<file path="src/rtl/frame_render_sequencer.sv">
// Frame-synchronous renderer for the 160x120 framebuffer.
// Each frame_start latches a snapshot of the game state and then raster-scans
// every pixel. For each pixel it looks up the dino sprite ROM, picks the
// highest-priority layer and writes one plot per cycle to the VGA adapter.
module frame_render_sequencer #(
  parameter int         XMAX        = 159,
  parameter int         YMAX        = 119,
  parameter int         ROM_LATENCY = 1,
  parameter int         DINO_LEFT   = 15,
  parameter int         DINO_W      = 10,
  parameter int         DINO_H      = 12,
  parameter int         OBS_W       = 12,
  parameter int         GROUND_TOP  = 105,
  parameter logic [2:0] COL_BG      = 3'b011,
  parameter logic [2:0] COL_GRND    = 3'b110,
  parameter logic [2:0] COL_OBS1    = 3'b100,
  parameter logic [2:0] COL_OBS2    = 3'b101,
  parameter logic [2:0] COL_TRANSP  = 3'b010
) (
  input  logic       clk,
  input  logic       resetn,
  input  logic       frame_start,
  input  logic [7:0] dino_y,
  input  logic [7:0] obs1_x,
  input  logic [7:0] obs2_x,
  input  logic [7:0] obs1_h,
  input  logic [7:0] obs2_h,
  input  logic [8:0] sprite_base,
  output logic [8:0] sprite_addr,
  input  logic [2:0] sprite_color,
  output logic [7:0] x,
  output logic [6:0] y,
  output logic [2:0] color,
  output logic       plot,
  output logic       busy,
  output logic       frame_done,
  output logic       overrun
);

  typedef enum logic [2:0] {IDLE, LATCH, SWEEP, DRAIN, DONE} state_t;

  localparam logic [7:0] XMAX_C       = 8'(XMAX);
  localparam logic [6:0] YMAX_C       = 7'(YMAX);
  // The drain covers the ROM read latency plus the output register, so the
  // last plot is followed directly by the frame_done cycle.
  localparam logic [2:0] DRAIN_LAST   = 3'(ROM_LATENCY);
  localparam logic [8:0] DINO_LEFT_C  = 9'(DINO_LEFT);
  localparam logic [8:0] DINO_RIGHT_C = 9'(DINO_LEFT + DINO_W);
  localparam logic [8:0] DINO_W_C     = 9'(DINO_W);
  localparam logic [8:0] DINO_H_C     = 9'(DINO_H);
  localparam logic [8:0] OBS_W_C      = 9'(OBS_W);
  localparam logic [8:0] GROUND_C     = 9'(GROUND_TOP);
  localparam logic [7:0] GROUND_C8    = 8'(GROUND_TOP);

  state_t     state;
  state_t     state_next;

  logic [7:0] xc;
  logic [6:0] yc;
  logic [2:0] drain_cnt;
  logic       last_coord;

  logic [7:0] dino_y_s;
  logic [7:0] obs1_x_s;
  logic [7:0] obs2_x_s;
  logic [7:0] obs1_h_s;
  logic [7:0] obs2_h_s;
  logic [8:0] base_s;

  logic [8:0] x9;
  logic [8:0] y9;
  logic [8:0] obs1_top;
  logic [8:0] obs2_top;
  logic       in_gnd;
  logic       in_dino;
  logic       in_obs1;
  logic       in_obs2;
  logic       issue;

  // Flag order in each stage: {ground, dino, obs1, obs2}
  logic       vld_p  [1:ROM_LATENCY];
  logic [7:0] x_p    [1:ROM_LATENCY];
  logic [6:0] y_p    [1:ROM_LATENCY];
  logic [3:0] flag_p [1:ROM_LATENCY];
  logic [2:0] pix_color;

  assign last_coord = (xc == XMAX_C) && (yc == YMAX_C);
  assign issue      = (state == SWEEP);

  // State register
  always_ff @(posedge clk) begin
    if (!resetn) state <= IDLE;
    else         state <= state_next;
  end

  // Next-state logic plus the busy / frame_done status decoded from the state
  always_comb begin
    state_next = state;
    busy       = 1'b0;
    frame_done = 1'b0;
    case (state)
      IDLE: begin
        if (frame_start) state_next = LATCH;
      end
      LATCH: begin
        busy       = 1'b1;
        state_next = SWEEP;
      end
      SWEEP: begin
        busy = 1'b1;
        if (last_coord) state_next = DRAIN;
      end
      DRAIN: begin
        busy = 1'b1;
        if (drain_cnt == DRAIN_LAST) state_next = DONE;
      end
      DONE: begin
        frame_done = 1'b1;
        state_next = frame_start ? LATCH : IDLE;
      end
      default: state_next = IDLE;
    endcase
  end

  // Snapshot the game state in LATCH and run the raster / drain counters
  always_ff @(posedge clk) begin
    if (!resetn) begin
      xc        <= '0;
      yc        <= '0;
      drain_cnt <= '0;
      dino_y_s  <= '0;
      obs1_x_s  <= '0;
      obs2_x_s  <= '0;
      obs1_h_s  <= '0;
      obs2_h_s  <= '0;
      base_s    <= '0;
    end else begin
      case (state)
        LATCH: begin
          dino_y_s <= dino_y;
          obs1_x_s <= obs1_x;
          obs2_x_s <= obs2_x;
          obs1_h_s <= obs1_h;
          obs2_h_s <= obs2_h;
          base_s   <= sprite_base;
          xc       <= '0;
          yc       <= '0;
        end
        SWEEP: begin
          drain_cnt <= '0;
          if (xc == XMAX_C) begin
            xc <= '0;
            yc <= yc + 7'd1;
          end else begin
            xc <= xc + 8'd1;
          end
        end
        DRAIN: drain_cnt <= drain_cnt + 3'd1;
        default: ;
      endcase
    end
  end

  // Sticky overrun: a new request while a frame is still in flight
  always_ff @(posedge clk) begin
    if (!resetn)                 overrun <= 1'b0;
    else if (frame_start && busy) overrun <= 1'b1;
  end

  // Stage 0: region tests in 9-bit arithmetic so edge obstacles never wrap,
  // and the sprite address for the current coordinate
  always_comb begin
    x9       = {1'b0, xc};
    y9       = {2'b0, yc};
    obs1_top = (obs1_h_s >= GROUND_C8) ? 9'd0 : GROUND_C - {1'b0, obs1_h_s};
    obs2_top = (obs2_h_s >= GROUND_C8) ? 9'd0 : GROUND_C - {1'b0, obs2_h_s};
    in_gnd   = (y9 >= GROUND_C);
    in_dino  = (x9 >= DINO_LEFT_C) && (x9 < DINO_RIGHT_C) &&
               (y9 >= {1'b0, dino_y_s}) && (y9 < ({1'b0, dino_y_s} + DINO_H_C));
    in_obs1  = (obs1_h_s != 8'd0) &&
               (x9 >= {1'b0, obs1_x_s}) && (x9 < ({1'b0, obs1_x_s} + OBS_W_C)) &&
               (y9 >= obs1_top) && (y9 < GROUND_C);
    in_obs2  = (obs2_h_s != 8'd0) &&
               (x9 >= {1'b0, obs2_x_s}) && (x9 < ({1'b0, obs2_x_s} + OBS_W_C)) &&
               (y9 >= obs2_top) && (y9 < GROUND_C);
    sprite_addr = 9'd0;
    if (issue)
      sprite_addr = base_s + (x9 - DINO_LEFT_C) + (y9 - {1'b0, dino_y_s}) * DINO_W_C;
  end

  // Delay coordinates and region flags alongside the sprite ROM read
  always_ff @(posedge clk) begin
    if (!resetn) begin
      for (int i = 1; i <= ROM_LATENCY; i++) begin
        vld_p[i]  <= 1'b0;
        x_p[i]    <= '0;
        y_p[i]    <= '0;
        flag_p[i] <= '0;
      end
    end else begin
      vld_p[1]  <= issue;
      x_p[1]    <= xc;
      y_p[1]    <= yc;
      flag_p[1] <= {in_gnd, in_dino, in_obs1, in_obs2};
      for (int i = 2; i <= ROM_LATENCY; i++) begin
        vld_p[i]  <= vld_p[i-1];
        x_p[i]    <= x_p[i-1];
        y_p[i]    <= y_p[i-1];
        flag_p[i] <= flag_p[i-1];
      end
    end
  end

  // Layer priority: ground, opaque dino pixel, obstacle 1, obstacle 2, background
  always_comb begin
    pix_color = COL_BG;
    if (flag_p[ROM_LATENCY][3])                                         pix_color = COL_GRND;
    else if (flag_p[ROM_LATENCY][2] && (sprite_color != COL_TRANSP))    pix_color = sprite_color;
    else if (flag_p[ROM_LATENCY][1])                                    pix_color = COL_OBS1;
    else if (flag_p[ROM_LATENCY][0])                                    pix_color = COL_OBS2;
  end

  // Registered plot port; x/y/color hold their value while no plot is issued
  always_ff @(posedge clk) begin
    if (!resetn) begin
      x     <= '0;
      y     <= '0;
      color <= COL_BG;
      plot  <= 1'b0;
    end else if (vld_p[ROM_LATENCY]) begin
      x     <= x_p[ROM_LATENCY];
      y     <= y_p[ROM_LATENCY];
      color <= pix_color;
      plot  <= 1'b1;
    end else begin
      plot  <= 1'b0;
    end
  end

endmodule

</file>
<file path="config.mk">
export PLATFORM = asap7
export DESIGN_NAME = frame_render_sequencer
export DESIGN_NICKNAME = d
export VERILOG_FILES = /design/src/rtl/frame_render_sequencer.sv
export SDC_FILE = /design/constraint.sdc
export NUM_CORES = 1
export LEC_CHECK = 0
export BUFFER_PORTS_ARGS = -buffer_cell BUFx2_ASAP7_75t_R
export CAP_MARGIN = 20
export CORE_ASPECT_RATIO = 1.2
export CORE_UTILIZATION = 59
export CORNER = BC
export DETAILED_ROUTE_END_ITERATION = 8
export HOLD_SLACK_MARGIN = 15.0
export PLACE_DENSITY = 0.82
export SYNTH_ARGS = -nofsm -noshare
export SYNTH_HDL_FRONTEND = slang
export SYNTH_SLANG_ARGS = --single-unit
</file>
<file path="constraint.sdc">
# times in ps, capacitances in fF
create_clock -name clk -period 810 [get_ports clk]
set_clock_uncertainty 15 [all_clocks]
set_input_delay 162 -clock clk [delete_from_list [all_inputs] [get_ports clk]]
set_output_delay 162 -clock clk [all_outputs]
set_load 2 [all_outputs]
</file>
==> metrics, run 1 <==
share of the synthesized netlist area taken by xor and xnor gates=0.0598; net count after synthesis=835; Crit Path Class=reg2out; area growth from synthesis to layout=8.10%; most common library cell in the layout ignoring fill and taps=DFFHQNx1_ASAP7_75t_R; routed vias/inst=7.65; Final setup violation count=0; ratio of cells with drive above 1 in the final layout=0.420; RD Place Congestion=0.557; number of max-cap violations=0; r2r worst-path depth=7; CTS Root Cell=BUFx4_ASAP7_75t_R; Die H=16.0 um; complex-gate fraction of the synthesized area=0.245; adder-cell share of the synthesized area=0.0575; die width=13.7 um; detailed-placement wirelength estimate=~1.4 mm; data arrival time at the worst-slack endpoint=611 ps; net count of the finished layout=between 800 and 900; number of diodes=0; Initial Util=0.603; count of nets left with antenna violations after detail routing=0; clock buffers created by TritonCTS=9; maximum fanout along the worst path=4; result of the run=finished, final reports clean; total negative slack=0 ps; Post-synth top flop=DFFHQNx1_ASAP7_75t_R; count of distinct cell types in the synthesized netlist=41; share of the cycle needed by the critical path after routing=0.972; Boundary Pins=86; final critical-path required period=788 ps; required time at the endpoint of the critical path=~630 ps; share of the yosys chip area belonging to registers=0.331; Core Footprint=approximately 160 um2; number of DRC violations after detailed routing=0; number of detailed-routing iterations run before antenna repair=3; Fin Hold WS=27.5 ps; fraction of registers with async set or reset after synthesis=0; most area-hungry cell type in the Yosys netlist=DFFHQNx1_ASAP7_75t_R; fraction of post-synthesis cell area in the top cell type by area=0.331; gate count after technology mapping=763; buffers added on ports=85; drt total wl=1.86 mm; crit start category=register; clock latency at the later pin of the worst-skew pair=52 ps; Max Freq=1270 MHz; max-slew violation count=0; global routing M4 resource utilization=0.0247; gr usage total=0.101; final number of hold-violating endpoints=0; number of levels the H-tree was split into=3; most area-consuming cells after synthesis=DFFHQNx1_ASAP7_75t_R (33%), OA211x2_ASAP7_75t_R (9.9%), NAND2x1_ASAP7_75t_R (8.4%), AND2x2_ASAP7_75t_R (4.3%), XNOR2x2_ASAP7_75t_R (3.8%); number of warning messages in the yosys log=1; Setup crit end kind=output pin; wire length per cell=2.02 um; area enclosed by the die boundary=219 um2; number of register bits inferred by synthesis=110; maximum buffer depth of the clock tree=2; routed via count=just over 7k; post-synth design cell area=96.8 um2; peak supply drop=7.38 mV; count of cells along the worst hold path=1; total overflow reported by the global router=0; Total Power Consumption=0.00147 W; leakage power=69.7 nW; Placement Setup Slack=38.7 ps; sinks on the clock net=110; Worst Slack Setup Final=22.3 ps; dominant combinational cell family by area after synthesis=compound AO/OA/AOI/OAI gates; Std-Cell Rows=51; TritonCTS clock tree=done; unrepaired setup endpoints after global routing=no; M3 Use GR=0.208; largest net degree at the start of global routing=98; drt first-iter violations=170; wire length of the first global-routing pass=2.98 mm; M2 track utilization from global routing=0.230; remaining max-slew budget at the tightest pin=0.383; worst min path class=reg2reg; via count of the first global-routing pass=6442; Pwr per Cell Area=14000 nW/um2; top library cells by usage in the layout, fill and taps aside=DFFHQNx1_ASAP7_75t_R (110), NAND2x1_ASAP7_75t_R (93), BUFx2_ASAP7_75t_R (86), OA211x2_ASAP7_75t_R (82), INVx1_ASAP7_75t_R (78); clock-pin slew on the worst setup and hold paths=24 ps; simple-gate area share of the yosys netlist=0.228; R2R setup slack=~450 ps; average footprint of a synthesized cell=0.127 um2; most used routing layer=M2; slew at the pin with the worst max-slew slack=197 ps
per-layer routing:
layer	vias to the layer above	routed length, um
M5	0	48
M4	51	175
M7	-	0
M2	3874	697
M3	445	940
M1	2694	-
M6	0	0
synthesized netlist by cell type (7+ instances only):
master	instances
DFFHQNx1_ASAP7_75t_R	110
NAND2x1_ASAP7_75t_R	93
OA211x2_ASAP7_75t_R	82
INVx1_ASAP7_75t_R	80
AND2x2_ASAP7_75t_R	48
BUFx2_ASAP7_75t_R	47
AO21x1_ASAP7_75t_R	33
NOR2x1_ASAP7_75t_R	27
OA21x2_ASAP7_75t_R	25
AND3x1_ASAP7_75t_R	23
XNOR2x2_ASAP7_75t_R	23
OR3x1_ASAP7_75t_R	21
FAx1_ASAP7_75t_R	17
MAJx2_ASAP7_75t_R	16
XOR2x2_ASAP7_75t_R	12
AO32x1_ASAP7_75t_R	11
OR2x2_ASAP7_75t_R	11
AOI21x1_ASAP7_75t_R	10
AO22x1_ASAP7_75t_R	9
OAI21x1_ASAP7_75t_R	7
OR4x1_ASAP7_75t_R	7
path summary, 6_finish.rpt:
path         startpoint              to
max               yc[0]  sprite_addr[8]
min reg2reg    color[2]        color[2]
max reg2reg    state[2]           yc[5]
min            color[2]        color[2]
state kept, by name, summed over array words and instances (netlist names), 8 cells and up:
name      flops
obs1_x_s      8
x_p           8
obs1_h_s      8
dino_y_s      8
obs2_h_s      8
base_s        9
xc            8
x             8
obs2_x_s      8
cell families (layout without fill, tap and decap cells):
kind of cell	count (synthesis)	count (layout)
and+or+nand+nor	247	247
AOI/OAI and AO/OA	204	204
buffers and inverters	133	191
DFF	110	110
xor gates and xnor gates	36	36
adders and majority gates	33	33
where the power goes:
group          switching, W  internal (W)
Sequential        0.0000687      0.000295
Combinational      0.000466      0.000527
Clock             0.0000766     0.0000356
through the flow:
| step | instance area (um2) | util | cells |
|---|---|---|---|
| 2_1_floorplan | 96.8 | - | 763 |
| 3_3_place_gp | 102 | 0.637 | 903 |
| 3_5_place_dp | 102 | 0.637 | 903 |
| 4_1_cts | 104 | 0.650 | 921 |
| 5_1_grt | 105 | 0.652 | 923 |
| 6_report | 105 | 0.652 | 923 |
final cells by class:
type                    count  area (um2)
multi-input cells         520        57.2
fillers                   810        56.0
flip-flops and latches    110        32.1
repair buffers             93        6.90
inverters                  82        3.65
well taps                 102        2.97
clock buffers              10       0.991
clock inverters             6       0.889
critical path: stages, from the launching register on:
cell and delay, ps:
DFFHQNx1_ASAP7_75t_R 44, INVx2_ASAP7_75t_R 12, NOR2x1_ASAP7_75t_R 13, FAx1_ASAP7_75t_R 29, FAx1_ASAP7_75t_R 31, XNOR2x2_ASAP7_75t_R 28
XNOR2x2_ASAP7_75t_R 27, INVx2_ASAP7_75t_R 10, FAx1_ASAP7_75t_R 40, INVx1_ASAP7_75t_R 13, FAx1_ASAP7_75t_R 49, FAx1_ASAP7_75t_R 31
FAx1_ASAP7_75t_R 18, INVx1_ASAP7_75t_R 16, FAx1_ASAP7_75t_R 23, FAx1_ASAP7_75t_R 24, XNOR2x2_ASAP7_75t_R 25, XNOR2x2_ASAP7_75t_R 27
AO21x1_ASAP7_75t_R 18, OA211x2_ASAP7_75t_R 30, OR3x1_ASAP7_75t_R 23, AOI21x1_ASAP7_75t_R 9, BUFx2_ASAP7_75t_R 17
timing repair:
action | in CTS | in global routing
setup endpoints to repair | 1 | 1
hold buffers | 0 | 0
resized for setup | 0 | 2
pin swaps | 3 | 9
setup buffers | 2 | 2
Note: power is estimated with default switching activity, not from simulation.
==> inputs of run 2 (changes only) <==
--- a/config.mk
+++ b/config.mk
@@ -10,9 +10,10 @@
 export CORE_ASPECT_RATIO = 1.2
 export CORE_UTILIZATION = 59
 export CORNER = BC
+export CTS_CLUSTER_DIAMETER = 20
 export DETAILED_ROUTE_END_ITERATION = 8
 export HOLD_SLACK_MARGIN = 15.0
-export PLACE_DENSITY = 0.82
+export PLACE_DENSITY = 0.91
 export SYNTH_ARGS = -nofsm -noshare
 export SYNTH_HDL_FRONTEND = slang
 export SYNTH_SLANG_ARGS = --single-unit
==> metrics, run 2 (synthesized netlist as in run 1, its figures left out) <==
total negative slack=0 ps (unchanged); leakage power=70.0 nW (+0.48%); number of flip-flops in the largest register=9 (unchanged); sinks on the clock net=110 (unchanged); worst reg2reg startpoint=state[2]; clock latency at the later pin of the worst-skew pair=52 ps (about the same); TritonCTS clock tree=done; number of levels the H-tree was split into=3 (unchanged); ratio of cells with drive above 1 in the final layout=0.420 (about the same); via count of the first global-routing pass=6173 (-4.2%); M3 Wirelength=882 um (-6.2%); wire length on M2=650 um (-6.7%); most flop-heavy register=base_s; number of DRC violations after detailed routing=0 (unchanged); top layer in use=M5; Initial Util=0.603 (unchanged); count of nets left with antenna violations after detail routing=0 (unchanged); maximum fanout along the worst path=5 (+1); number of placed instances, taps included=901 (-0.22%); non-filler instance count after layout=921 (-0.22%); Core Footprint=161 um2 (unchanged); wire length of the first global-routing pass=2.86 mm (-4.3%); routed vias/inst=7.49 (-2.1%); remaining max-slew budget at the tightest pin=0.300 (-0.0833); r2r worst-path depth=7 (unchanged); number of diodes=0 (unchanged); total overflow reported by the global router=0 (unchanged); routed via count=6899 (-2.3%); final number of hold-violating endpoints=0 (unchanged); wire length per cell=1.90 um (-5.7%); area enclosed by the die boundary=219 um2 (unchanged); Final setup violation count=0 (unchanged); Crit Path Class=reg2out; detailed-placement wirelength estimate=1.30 mm (-4.2%); M4 wire length=162 um (-7.4%); HP Start=color[2]; number of filler cells placed in the layout=815 (+0.62%); share of the cycle needed by the critical path after routing=0.968 (-0.00460); Boundary Pins=86 (unchanged); data arrival time at the worst-slack endpoint=607 ps (-4 ps); Hold Crit Endpoint=color[2]; clock-pin slew on the worst setup and hold paths=26 ps (about the same); RD Place Congestion=0.576 (+3.3%); die width=13.7 um (unchanged); most common library cell in the layout ignoring fill and taps=DFFHQNx1_ASAP7_75t_R; Die H=16.0 um (unchanged); top library cells by usage in the layout, fill and taps aside=DFFHQNx1_ASAP7_75t_R (109), NAND2x1_ASAP7_75t_R (93), BUFx2_ASAP7_75t_R (86), OA211x2_ASAP7_75t_R (82), INVx1_ASAP7_75t_R (78); count of cells along the worst hold path=1 (unchanged); R2R setup slack=442 ps (-9 ps); Fin Hold WS=28.1 ps (+0.527 ps); max-slew violation count=0 (unchanged); result of the run=finished, final reports clean; number of detailed-routing iterations run before antenna repair=4 (+1); drt total wl=1.75 mm (-5.9%); maximum buffer depth of the clock tree=2 (unchanged); reg-to-reg critical path endpoint=yc[5]; worst min path class=reg2reg; gr usage total=0.0970 (-0.00417); clock buffers created by TritonCTS=9 (unchanged); Max Freq=1280 MHz (+0.47%); drt first-iter violations=223 (+31%); area of placed instances=102 um2 (-0.17%); Pwr per Cell Area=14200 nW/um2 (+0.79%); crit start category=register; peak supply drop=5.12 mV (-31%); buffers added on ports=85 (unchanged); final instance area=105 um2 (+0.28%); required time at the endpoint of the critical path=633 ps (about the same); largest net degree at the start of global routing=98 (unchanged); Setup crit end kind=output pin; net count of the finished layout=886 (-0.23%); number of max-cap violations=0 (unchanged); slew at the pin with the worst max-slew slack=224 ps (+26.7 ps); CTS Root Cell=BUFx4_ASAP7_75t_R; area growth from synthesis to layout=8.40%; Total Power Consumption=0.00148 W (+1.1%); Std-Cell Rows=51 (unchanged); final critical-path required period=784 ps (-3.73 ps)
[run 2: through the flow]
| step | worst slack [ps] | util |
|---|---|---|
| after floorplan | 64.8 | - |
| after global placement | 43.6 | 0.636 |
| after detailed placement | 31.8 | 0.636 |
| after CTS | 2.42 | 0.652 |
| after global routing | -0.448 | 0.653 |
| final | 26.0 | 0.653 |
[run 2: worst max path at each step]
stage,startpoint,endpoint
2_1_floorplan,yc[0],sprite_addr[8]
6_report,yc[0],sprite_addr[8]
3_3_place_gp,yc[1],sprite_addr[8]
5_1_grt,yc[0],sprite_addr[8]
4_1_cts,yc[0],sprite_addr[8]
3_5_place_dp,yc[1],sprite_addr[8]
[run 2: layout make-up]
class | count | area, um2 | area share
tap | 102 | 2.97 | 0.0283
sequential | 110 | 32.1 | 0.306
clock inverter | 5 | 0.904 | 0.00861
timing repair buffer | 91 | 6.72 | 0.0641
clock buffer | 11 | 1.43 | 0.0136
inverter | 82 | 3.65 | 0.0347
multi-input combinational | 520 | 57.2 | 0.545
[run 2: per-layer routing]
layer | global-route usage | vias to the layer above
M6 | 0 | 0
M7 | 0 | -
M2 | 0.222 | 3714
M3 | 0.196 | 433
M5 | 0.0324 | 0
M4 | 0.0217 | 62
M1 | - | 2690
[run 2: repair_timing]
item / 4_1_cts / 5_1_grt
hold buffers: 0 / 0
setup buffers: 2 / 2
resized for setup: 1 / 2
hold endpoints to repair: 0 / 0
setup endpoints to repair: 1 / 1
pin swaps: 2 / 9
[run 2: critical path, stage by stage, from the launching register on]
cell and delay (ps):
DFFHQNx1_ASAP7_75t_R 44, INVx2_ASAP7_75t_R 13, NOR2x1_ASAP7_75t_R 11, FAx1_ASAP7_75t_R 28, FAx1_ASAP7_75t_R 28, BUFx3_ASAP7_75t_R 22, NAND2x1_ASAP7_75t_R 8, AOI221x1_ASAP7_75t_R 26
OR3x1_ASAP7_75t_R 38, AND3x1_ASAP7_75t_R 19, OR2x2_ASAP7_75t_R 19, FAx1_ASAP7_75t_R 48, FAx1_ASAP7_75t_R 50, FAx1_ASAP7_75t_R 32, FAx1_ASAP7_75t_R 21, XNOR2x2_ASAP7_75t_R 25
XNOR2x2_ASAP7_75t_R 27, AO21x1_ASAP7_75t_R 19, OA211x2_ASAP7_75t_R 30, OR3x1_ASAP7_75t_R 22, AOI21x1_ASAP7_75t_R 9, BUFx2_ASAP7_75t_R 17
[run 2: where the power goes]
part	internal, W	leakage [nW]	switching [W]	total (W)
logic	0.000528	50.3	0.000461	0.000989
clock network	0.0000523	1.77	0.0000797	0.000132
registers	0.000295	18.0	0.0000688	0.000364
total	0.000876	70.0	0.000609	0.00148
==> inputs of run 3 (changes only) <==
--- a/config.mk
+++ b/config.mk
@@ -13,7 +13,7 @@
 export CTS_CLUSTER_DIAMETER = 20
 export DETAILED_ROUTE_END_ITERATION = 8
 export HOLD_SLACK_MARGIN = 15.0
-export PLACE_DENSITY = 0.91
+export PLACE_DENSITY = 0.85
 export SYNTH_ARGS = -nofsm -noshare
 export SYNTH_HDL_FRONTEND = slang
 export SYNTH_SLANG_ARGS = --single-unit
==> constraint.sdc (replaced) <==
# times in ps, capacitances in fF
create_clock -name clk -period 900 [get_ports clk]
set_clock_uncertainty 15 [all_clocks]
set_input_delay 180 -clock clk [delete_from_list [all_inputs] [get_ports clk]]
set_output_delay 180 -clock clk [all_outputs]
set_load 2 [all_outputs]
==> metrics, run 3 (synthesized netlist as in run 1, its figures left out) <==
HP Start=color[2]; net count of the finished layout=882 (-0.45%); peak supply drop=6.15 mV (+20%); non-filler instance count after layout=917 (-0.43%); largest net degree at the start of global routing=98 (unchanged); Total Power Consumption=0.00136 W (-8.5%); number of filler cells placed in the layout=805 (-1.2%); clock buffers created by TritonCTS=9 (unchanged); clock-pin slew on the worst setup and hold paths=23 ps (-3 ps); share of the cycle needed by the critical path after routing=0.969; final critical-path required period=around 870 ps; final number of hold-violating endpoints=0 (unchanged); required time at the endpoint of the critical path=705 ps (+72 ps); number of levels the H-tree was split into=3 (unchanged); slew at the pin with the worst max-slew slack=294 ps (+70.0 ps); most common library cell in the layout ignoring fill and taps=DFFHQNx1_ASAP7_75t_R; most flop-heavy register=base_s; Setup crit end kind=output pin; drt total wl=1.88 mm (+7.5%); Initial Util=0.603 (unchanged); area enclosed by the die boundary=219 um2 (unchanged); postcts setup bufs=0 (-2); maximum buffer depth of the clock tree=2 (unchanged); count of nets left with antenna violations after detail routing=0 (unchanged); via count of the first global-routing pass=6411 (+3.9%); unrepaired setup endpoints after global routing=no; number of detailed-routing iterations run before antenna repair=4 (unchanged); top library cells by usage in the layout, fill and taps aside=DFFHQNx1_ASAP7_75t_R (110), NAND2x1_ASAP7_75t_R (93), BUFx2_ASAP7_75t_R (85), OA211x2_ASAP7_75t_R (82), INVx1_ASAP7_75t_R (80); data arrival time at the worst-slack endpoint=677 ps (+70 ps); RD Place Congestion=0.563 (-2.2%); multi-input gate area in the final layout=57.2 um2 (unchanged); Die H=16.0 um (unchanged); number of buffers inserted for hold repair after clock tree synthesis=0 (unchanged); total overflow reported by the global router=0 (unchanged); Crit Path Class=reg2out; number of DRC violations after detailed routing=0 (unchanged); ratio of cells with drive above 1 in the final layout=0.413 (-0.00653); routed via count=6989 (+1.3%); routed vias/inst=7.62 (+1.7%); wire length of the first global-routing pass=3.06 mm (+7.0%); Std-Cell Rows=51 (unchanged); sinks on the clock net=110 (unchanged); number of flip-flops in the largest register=9 (unchanged); switching part of the total=0.401 (-0.00887); Worst Slack Setup Final=27.9 ps (+1.93 ps); portion of total power attributed to sequential cells=0.241 (-0.004); maximum fanout along the worst path=8 (+3); crit start category=register; number of max-cap violations=0 (unchanged); number of diodes=0 (unchanged); fraction of power consumed by combinational cells=0.651 (-0.015); Pwr per Cell Area=12900 nW/um2 (-8.8%); FF+latch area=32.1 um2 (about the same); die width=13.7 um (unchanged); total net switching power=0.000545 W (-10%); Final setup violation count=0 (unchanged); number of placed instances, taps included=901 (unchanged); TritonCTS clock tree=done; Core Footprint=161 um2 (unchanged); Power Internal=0.000813 W (-7.1%); Placement Setup Slack=82.5 ps (+50.7 ps); remaining max-slew budget at the tightest pin=0.0812 (-0.219); gr usage total=0.104 (+0.00677); Resized Gates After CTS=0 (-1); start point of the critical path=yc[0]; worst min path class=reg2reg; CTS Root Cell=BUFx4_ASAP7_75t_R; area growth from synthesis to layout=8.69%; Max Freq=1150 MHz; wire length per cell=2.05 um (+8.0%); Boundary Pins=86 (unchanged); buffers added on ports=85 (unchanged); max-slew violation count=0 (unchanged); detailed-placement wirelength estimate=1.37 mm (+5.8%); total negative slack=0 ps (unchanged); Clock Power Share=0.108 (+0.019); result of the run=finished, final reports clean; drt first-iter violations=241 (+8.1%); worst reg2reg startpoint=state[2]; clock latency at the later pin of the worst-skew pair=51 ps (about the same); leakage power=70.2 nW (+0.35%)
run 3: changes by cell type in the layout (fill, tap and decap cells not counted), moves of 2 or more:
cell,change
BUFx24_ASAP7_75t_R,+2
BUFx3_ASAP7_75t_R,-4
INVx1_ASAP7_75t_R,+2
INVx2_ASAP7_75t_R,-2
INVx6_ASAP7_75t_R,-3
run 3: final cells by class:
type                       instances  share of cell area
multi-input combinational        520               0.543
inverter                          82              0.0344
clock inverter                     2             0.00402
timing repair buffer              87              0.0606
clock buffer                      14              0.0245
sequential                       110               0.305
tap                              102              0.0283
run 3: critical path, cell delays in order, from the launching register on:
cell and delay (ps):
DFFHQNx1_ASAP7_75t_R 56, INVx1_ASAP7_75t_R 23, NOR2x1_ASAP7_75t_R 14, FAx1_ASAP7_75t_R 41, FAx1_ASAP7_75t_R 94, INVx1_ASAP7_75t_R 16, AND2x2_ASAP7_75t_R 18, FAx1_ASAP7_75t_R 38
INVx1_ASAP7_75t_R 13, FAx1_ASAP7_75t_R 49, FAx1_ASAP7_75t_R 33, FAx1_ASAP7_75t_R 21, INVx1_ASAP7_75t_R 14, FAx1_ASAP7_75t_R 19, FAx1_ASAP7_75t_R 25, XNOR2x2_ASAP7_75t_R 25
XNOR2x2_ASAP7_75t_R 26, AO21x1_ASAP7_75t_R 19, OA211x2_ASAP7_75t_R 30, OR3x1_ASAP7_75t_R 23, AOI21x1_ASAP7_75t_R 9, BUFx2_ASAP7_75t_R 17
run 3: power by group through the flow:
stage	Sequential, W	Combinational (W)	Clock (W)
final	0.000327	0.000885	0.000146
after global routing	0.000331	0.000921	0.000151
after CTS	0.000327	0.000886	0.000147
after detailed placement	0.000335	0.000880	0
after global placement	0.000334	0.000862	0
after floorplan	0.000314	0.000812	0
run 3: per-layer routing:
metal,track usage,share of wire,wire length [um]
M7,0,0,0
M6,0,0,0
M5,0.0293,0.028,53
M4,0.0265,0.096,180
M3,0.208,0.50,939
M2,0.240,0.38,709
run 3: path summary, 6_finish.rpt:
check                   endpoint  slack (ps)  cells after the start
setup / recovery  sprite_addr[8]          28                     21
hold / removal          color[2]          28                      1
setup reg to reg           yc[0]         555                      6
hold reg to reg         color[2]          28                      1
run 3: per-stage QoR:
step | hold WS [ps] | util | instance area, um2
after floorplan | 24.7 | - | 96.8
final | 28.0 | 0.655 | 105
after detailed placement | 26.9 | 0.636 | 102
after global placement | 26.3 | 0.636 | 102
after global routing | 29.5 | 0.655 | 105
after CTS | 28.0 | 0.655 | 105
